===== src/rtl/uart_tx_byte.sv =====
// uart_tx_byte: byte-wide UART transmitter, 8 data bits LSB first.
// One byte per valid/ready handshake, 1 or 2 stop bits.
module uart_tx_byte #(
    parameter int unsigned CLKS_PER_BIT = 868,
    parameter int unsigned STOP_BITS    = 1
) (
    input  logic       clk,
    input  logic       rst_n,
    input  logic [7:0] i_data,
    input  logic       i_valid,
    output logic       o_ready,
    output logic       o_tx,
    output logic       o_busy,
    output logic       o_done
);

    localparam int unsigned TW = $clog2(CLKS_PER_BIT);
    localparam logic [TW-1:0] TMR_LAST = TW'(CLKS_PER_BIT - 1);
    localparam logic [2:0] STOP_LAST = 3'(STOP_BITS - 1);

    typedef enum logic [1:0] {
        S_IDLE,
        S_START,
        S_DATA,
        S_STOP
    } state_t;

    state_t        r_state;
    state_t        w_state_nxt;
    logic [TW-1:0] r_timer;
    logic [TW-1:0] w_timer_nxt;
    logic [2:0]    r_idx;
    logic [2:0]    w_idx_nxt;
    logic [7:0]    r_shift;
    logic [7:0]    w_shift_nxt;
    logic          r_tx;
    logic          w_tx_nxt;
    logic          w_tick;
    logic          w_done;

    assign w_tick = (r_timer == TMR_LAST);

    always_ff @(posedge clk or negedge rst_n) begin
        if (!rst_n) begin
            r_state <= S_IDLE;
            r_timer <= '0;
            r_idx   <= '0;
            r_shift <= '0;
            r_tx    <= 1'b1;
        end else begin
            r_state <= w_state_nxt;
            r_timer <= w_timer_nxt;
            r_idx   <= w_idx_nxt;
            r_shift <= w_shift_nxt;
            r_tx    <= w_tx_nxt;
        end
    end

    // r_idx counts data bits in DATA and stop bits in STOP
    always_comb begin
        w_state_nxt = r_state;
        w_idx_nxt   = r_idx;
        w_shift_nxt = r_shift;
        w_done      = 1'b0;
        unique case (r_state)
            S_IDLE: begin
                if (i_valid) begin
                    w_state_nxt = S_START;
                    w_shift_nxt = i_data;
                    w_idx_nxt   = '0;
                end
            end
            S_START: begin
                if (w_tick) begin
                    w_state_nxt = S_DATA;
                    w_idx_nxt   = '0;
                end
            end
            S_DATA: begin
                if (w_tick) begin
                    w_shift_nxt = {1'b0, r_shift[7:1]};
                    if (r_idx == 3'd7) begin
                        w_state_nxt = S_STOP;
                        w_idx_nxt   = '0;
                    end else begin
                        w_idx_nxt = r_idx + 3'd1;
                    end
                end
            end
            S_STOP: begin
                if (w_tick) begin
                    if (r_idx == STOP_LAST) begin
                        w_state_nxt = S_IDLE;
                        w_idx_nxt   = '0;
                        w_done      = 1'b1;
                    end else begin
                        w_idx_nxt = r_idx + 3'd1;
                    end
                end
            end
            default: begin
                w_state_nxt = S_IDLE;
            end
        endcase
    end

    always_comb begin
        w_timer_nxt = r_timer + TW'(1);
        if (r_state == S_IDLE || w_state_nxt != r_state || w_tick) begin
            w_timer_nxt = '0;
        end
    end

    // Line level is computed one cycle ahead so o_tx comes straight from a flop
    always_comb begin
        w_tx_nxt = 1'b1;
        unique case (w_state_nxt)
            S_START: w_tx_nxt = 1'b0;
            S_DATA:  w_tx_nxt = w_shift_nxt[0];
            default: w_tx_nxt = 1'b1;
        endcase
    end

    assign o_tx    = r_tx;
    assign o_ready = (r_state == S_IDLE);
    assign o_busy  = (r_state != S_IDLE);
    assign o_done  = w_done;

endmodule


===== config.mk =====
export PLATFORM = asap7
export DESIGN_NAME = uart_tx_byte
export DESIGN_NICKNAME = d
export VERILOG_FILES = /design/src/rtl/uart_tx_byte.sv
export SDC_FILE = /design/constraint.sdc
export NUM_CORES = 1
export LEC_CHECK = 0
export BUFFER_PORTS_ARGS = -buffer_cell BUFx2_ASAP7_75t_R
export CAP_MARGIN = 20
export CORE_MARGIN = 1
export CORE_UTILIZATION = 54
export CORNER = TC
export CTS_CLUSTER_SIZE = 12
export DETAILED_ROUTE_END_ITERATION = 12
export PLACE_DENSITY = 0.76
export SETUP_SLACK_MARGIN = 5.0
export SLEW_MARGIN = 15
export SYNTH_ARGS = -nofsm -noshare
export SYNTH_HDL_FRONTEND = slang
export SYNTH_SLANG_ARGS = --single-unit
export TNS_END_PERCENT = 1

===== constraint.sdc =====
# times in ps, capacitances in fF
create_clock -name clk -period 330 [get_ports clk]
set_clock_uncertainty 5 [all_clocks]
set_input_delay 49.5 -clock clk [delete_from_list [all_inputs] [get_ports clk]]
set_output_delay 49.5 -clock clk [all_outputs]
set_load 1 [all_outputs]

==> flow_summary.json, run 1 <==
{
  "status": "completed",
  "critical_path_buf_inv_count": 1,
  "fillers": 178,
  "finalSetupViolCount": 0,
  "drt-initial-drc-count": 41,
  "cts.sinks": 24,
  "clk_path_buf_depth": 2,
  "vdd_drop_max_mv": 3.83,
  "critPathKind": "flip-flop to output port",
  "path_cells": "NOR2x1 -> AND5x2 -> AND3x4 -> AND3x1 -> BUFx2",
  "synth.area.top_cells": "DFFASRHQNx1 (47%), AND3x1 (6.3%), AO21x1 (5.0%)",
  "die_width_um": 7.99,
  "rsz0062_at_grt": "false",
  "grt_pass1_vias": 1297,
  "finalNetCount": 198,
  "hold_class": "input pin to async pin",
  "slew_viol_final": 0,
  "syn_inst": 138,
  "place_ws_ps": 36.5,
  "grt_pass1_wl_um": 574,
  "ys_seq_area_frac": 0.469,
  "required_ps": 276,
  "cts-htree-levels": 1,
  "start_util": 0.576,
  "mostFrequentLayoutCells": "DFFASRHQNx1 (24), TIEHIx1 (24), INVx1 (20)",
  "dpl.cell_count": 212,
  "cts_root_buf": "BUFx2",
  "fin_ws_ps": 10.4,
  "track_usage": 0.0676,
  "hold_violations": 0,
  "ys.warnings.count": 1,
  "start_kind": "flip-flop",
  "p_leak_nw": 17.0,
  "fmax_mhz": 3130,
  "setup_tns_ps": 0,
  "dr.pass1.iters": 4,
  "clkLatencyLatePin_ps": 48,
  "diodes": 0,
  "die_h_um": 7.99,
  "drv_cap": 0,
  "drive_above_1_share": 0.270,
  "synth_area_per_cell_um2": 0.141,
  "instances_no_fill": 227,
  "area_growth_pct": 23.1,
  "power_density_mw_per_mm2": 9480,
  "critPathTopFamily": "simple AND/OR/NAND/NOR gates",
  "dp_hpwl_um": 252,
  "clkTransAtPathRegs_ps": 38,
  "drtAntennaViolNets": 0,
  "crit_fanout": 5,
  "ctsHoldBuffers": 0,
  "routed_wl_um": 359,
  "synth_cell_type_count": 30,
  "slew_headroom": 0.681,
  "io_pins": 15,
  "die_area_um2": 63.9,
  "grt-ovfl-total": 0,
  "drc": 0,
  "gp_congestion": 0.501,
  "cts_tree": "done",
  "ys_ff_latch": 24,
  "grt_max_degree": 25,
  "io_buffers": 14,
  "rows": 21,
  "critPathArrivalTime_ps": 265,
  "viasPerCell": 6.59,
  "synth_top_area_cell": "DFFASRHQNx1",
  "layout_min_cycle_time_ps": 320,
  "worst_slew_pin_slew_ps": 102,
  "post-route-period-util": 0.969,
  "core_um2": 33.7,
  "worst_path_max_delay_cell": "DFFASRHQNx1",
  "yosys.area.top_type_share": 0.469,
  "syn_area_um2": 19.4,
  "critPathMaxStageDelay_ps": 73,
  "detail_route.wl_per_cell_um": 1.58,
  "crit_path_end_kind": "output port",
  "cts_buffers": 3,
  "num_vias": 1497
}
## final timing paths
path	slack, ps	depth (start not counted)	startpoint	to
worst max register to register	19	6	r_timer[3]$_DFF_PN0_	r_timer[9]$_DFF_PN0_
max in group asynchronous	263	1	rst_n	o_tx$_DFF_PN1_
worst max-delay path	10	5	r_timer[1]$_DFF_PN0_	o_done
min in group clk	12	2	i_data[7]	r_shift[7]$_DFFE_PN0P_
worst min-delay path	4	1	rst_n	r_shift[2]$_DFFE_PN0P_
worst min register to register	62	2	r_shift[4]$_DFFE_PN0P_	r_shift[4]$_DFFE_PN0P_
## timing repair
item                                    in CTS  in global routing
endpoints found under the setup margin       1                  1
pin swaps                                    1                  1
gates resized for setup                      5                  1
setup buffers                                4                  8
## cell families after synthesis
kind of cell    synth area share
compound gates             0.179
xor+xnor                  0.0255
buf+inv                   0.0706
flops                      0.469
other cells              0.00225
simple gates               0.254
## sequential cells by signal, summed over array words and instances (netlist names)
name,flops
o_tx,1
r_shift,8
r_timer,10
r_state,2
r_idx,3
## report_power, final
group | internal, mW | switching (mW) | leakage (nW)
combinational | 0.0483 | 0.0365 | 12.8
sequential | 0.0904 | 0.0179 | 3.99
clock | 0.00955 | 0.0239 | 0.205
## synthesized netlist by cell type
cell type,number
OR5x1,3
AO21x1,11
BUFx2,3
OA33x2,1
AO32x1,6
AOI21x1,2
AOI211x1,1
AND2x2,7
AND3x1,14
OA21x2,2
AND4x1,1
INVx1,21
NAND2x1,8
OA211x2,1
OR4x1,3
BUFx3,1
OR2x2,2
XNOR2x2,1
XNOR2x1,1
XOR2x2,1
TIEHIx1,1
NOR2x1,6
OAI21x1,4
AO221x1,2
AND5x1,3
AO222x2,1
DFFASRHQNx1,24
AND2x4,1
OR3x1,5
BUFx6f,1
## layer usage
layer,wire length (um),track usage,up-vias
M3,176,0.131,103
M4,35,0.0145,18
M7,0,0,-
M2,135,0.161,821
M1,-,-,555
M5,12,0.0270,0
M6,0,0,0
## through the flow
step	area, um2	utilization	total power, mW	hold WS [ps]
after floorplan	20.4	-	0.159	17.8
after global placement	22.2	0.659	0.166	63.7
after detailed placement	22.2	0.659	0.167	64.1
after CTS	23.1	0.686	0.210	4.44
after global routing	23.9	0.710	0.234	3.58
final	23.9	0.710	0.227	3.94
## layout make-up
type	instances	area [um2]	area share
timing repair buffer	26	2.07	0.0866
tie	24	1.05	0.0439
inverter	21	0.933	0.0390
multi-input combinational	87	9.30	0.389
clock buffer	3	0.219	0.00915
sequential	24	9.10	0.381
tap	42	1.22	0.0513
No activity file was read; power rests on OpenSTA's default activity.
==> run 2, diff against run 1 <==
CORE_UTILIZATION = 44   (was 54)
PLACE_DENSITY = default   (was 0.76)
==> run 2 against run 1 <==
Critical path depth is the same. Global-route usage is 0.60 points lower. Sequential share of layout area about the same. Clock-buffer cell count rose by 1. Core utilization decreased by 15 points. Via count is 3.2% lower. First-iteration DRC count down 34%. Final area grew 0.12%. Clock power up 35%. Cell count grew 1.8%.
==> flow_summary.json, run 2 (synthesis gave the netlist of run 1 again) <==
{
  "status": "completed",
  "drtAntennaViolNets": 0,
  "critPathTopFamily": "simple AND/OR/NAND/NOR gates",
  "drt-initial-drc-count": 27,
  "io_pins": 15,
  "vdd_drop_max_mv": 1.81,
  "reg_top3": "r_timer x10, r_shift x8, r_idx x3",
  "slew_viol_final": 0,
  "grt_max_degree": 25,
  "grt-ovfl-total": 0,
  "hold_class": "input pin to async pin",
  "slew_headroom": 0.649,
  "critPathKind": "flip-flop to output port",
  "rows": 24,
  "p_seq_frac": 0.485,
  "pwr-share-clk": 0.204,
  "critPathMaxStageDelay_ps": 70,
  "cts_tree": "done",
  "worst_path_max_delay_cell": "DFFASRHQNx1",
  "fmax_mhz": 3190,
  "cts.sinks": 24,
  "cts_buffers": 3,
  "regMostFlops": "r_timer",
  "p_leak_nw": 17.1,
  "power_density_mw_per_mm2": 9240,
  "p_comb_frac": 0.311,
  "hold_violations": 0,
  "core_um2": 42.7,
  "dr.pass1.iters": 2,
  "die_h_um": 8.64,
  "routed_wl_um": 358,
  "internal_power_uw": 147,
  "layout_min_cycle_time_ps": 313,
  "r2r-end": "r_timer[9]$_DFF_PN0_",
  "p_sw_uw": 74.1,
  "grt_pass1_vias": 1298,
  "crit_path_end_kind": "output port",
  "drc": 0,
  "drive_above_1_share": 0.257,
  "critical_path_buf_inv_count": 1,
  "reg2reg_depth": 6,
  "die_area_um2": 74.7,
  "r2r-start": "r_timer[0]$_DFF_PN0_",
  "required_ps": 276,
  "gp_congestion": 0.487,
  "ctsHoldBuffers": 0,
  "finalSetupViolCount": 0,
  "crit_fanout": 5,
  "power_uw": 221,
  "rsz0062_at_grt": "false",
  "detail_route.wl_per_cell_um": 1.55,
  "critPathArrivalTime_ps": 259,
  "reg2reg_slack_ps": 26,
  "fillers": 236,
  "clkLatencyLatePin_ps": 49,
  "drv_cap": 0,
  "diodes": 0,
  "setup_tns_ps": 0,
  "clk_path_buf_depth": 2,
  "io_buffers": 14,
  "switching_share": 0.335,
  "area_growth_pct": 23.3,
  "num_vias": 1449,
  "mostFrequentLayoutCells": "DFFASRHQNx1 (24), TIEHIx1 (24), INVx1 (20)",
  "worst_slew_pin_slew_ps": 112,
  "clkTransAtPathRegs_ps": 39,
  "finalNetCount": 195,
  "cts_root_buf": "BUFx2",
  "cts-htree-levels": 1,
  "start_kind": "flip-flop",
  "start_util": 0.455,
  "largest_reg_flops": 10,
  "viasPerCell": 6.27,
  "dp_hpwl_um": 261,
  "grt_pass1_wl_um": 594,
  "die_width_um": 8.64,
  "track_usage": 0.0616,
  "post-route-period-util": 0.950,
  "path_cells": "NOR2x1 -> AND5x2 -> AND3x4 -> AND3x1 -> BUFx2"
}
run 2: per-stage QoR:
| stage | util | std cells | area (um2) | hold WS (ps) | setup slack, ps |
|---|---|---|---|---|---|
| after global routing | 0.560 | 231 | 23.9 | 4.12 | 5.67 |
| after CTS | 0.551 | 227 | 23.5 | 4.03 | 5.87 |
| after floorplan | - | 161 | 20.4 | 17.8 | 56.3 |
| after global placement | 0.524 | 218 | 22.4 | 64.7 | 38.3 |
| final | 0.560 | 231 | 23.9 | 2.98 | 16.6 |
| after detailed placement | 0.524 | 218 | 22.4 | 65.0 | 35.0 |
run 2: how the worst max path moves through the flow:
stage | end | cells past startpoint | slack (ps) | start
floorplan | r_timer[9]$_DFF_PN0_ | 6 | 56 | r_timer[0]$_DFF_PN0_
global placement | o_done | 5 | 38 | r_timer[0]$_DFF_PN0_
detailed placement | o_done | 5 | 35 | r_timer[0]$_DFF_PN0_
CTS | o_done | 5 | 6 | r_timer[9]$_DFF_PN0_
global route | o_done | 5 | 6 | r_timer[9]$_DFF_PN0_
finish | o_done | 5 | 17 | r_timer[1]$_DFF_PN0_
run 2: cell type report:
| type | count | area (um2) | share of cell area |
|---|---|---|---|
| Sequential cell | 24 | 9.10 | 0.380 |
| Timing Repair Buffer | 23 | 1.87 | 0.0780 |
| Clock buffer | 4 | 0.394 | 0.0165 |
| Inverter | 21 | 0.933 | 0.0390 |
| Tie cell | 24 | 1.05 | 0.0439 |
| Tap cell | 48 | 1.40 | 0.0585 |
| Multi-Input combinational cell | 87 | 9.19 | 0.384 |
run 2: timing repair:
action / in CTS / in global routing
endpoints found under the setup margin: 1 / 1
resized for setup: 3 / 1
setup buffers: 5 / 4
run 2: per-layer routing:
| layer | up-vias | global-route usage | wire, um |
|---|---|---|---|
| M1 | 550 | - | - |
| M2 | 808 | 0.139 | 136 |
| M3 | 78 | 0.121 | 177 |
| M4 | 13 | 0.0136 | 27 |
| M5 | 0 | 0.0274 | 16 |
| M6 | 0 | 0 | 0 |
| M7 | - | 0 | 0 |
run 2: power groups by stage:
stage               clock network, mW  registers [mW]  logic [mW]
floorplan                           0           0.113      0.0464
global placement                    0           0.116      0.0510
detailed placement                  0           0.116      0.0509
CTS                            0.0466           0.108      0.0684
global route                   0.0483           0.109      0.0721
finish                         0.0451           0.107      0.0687
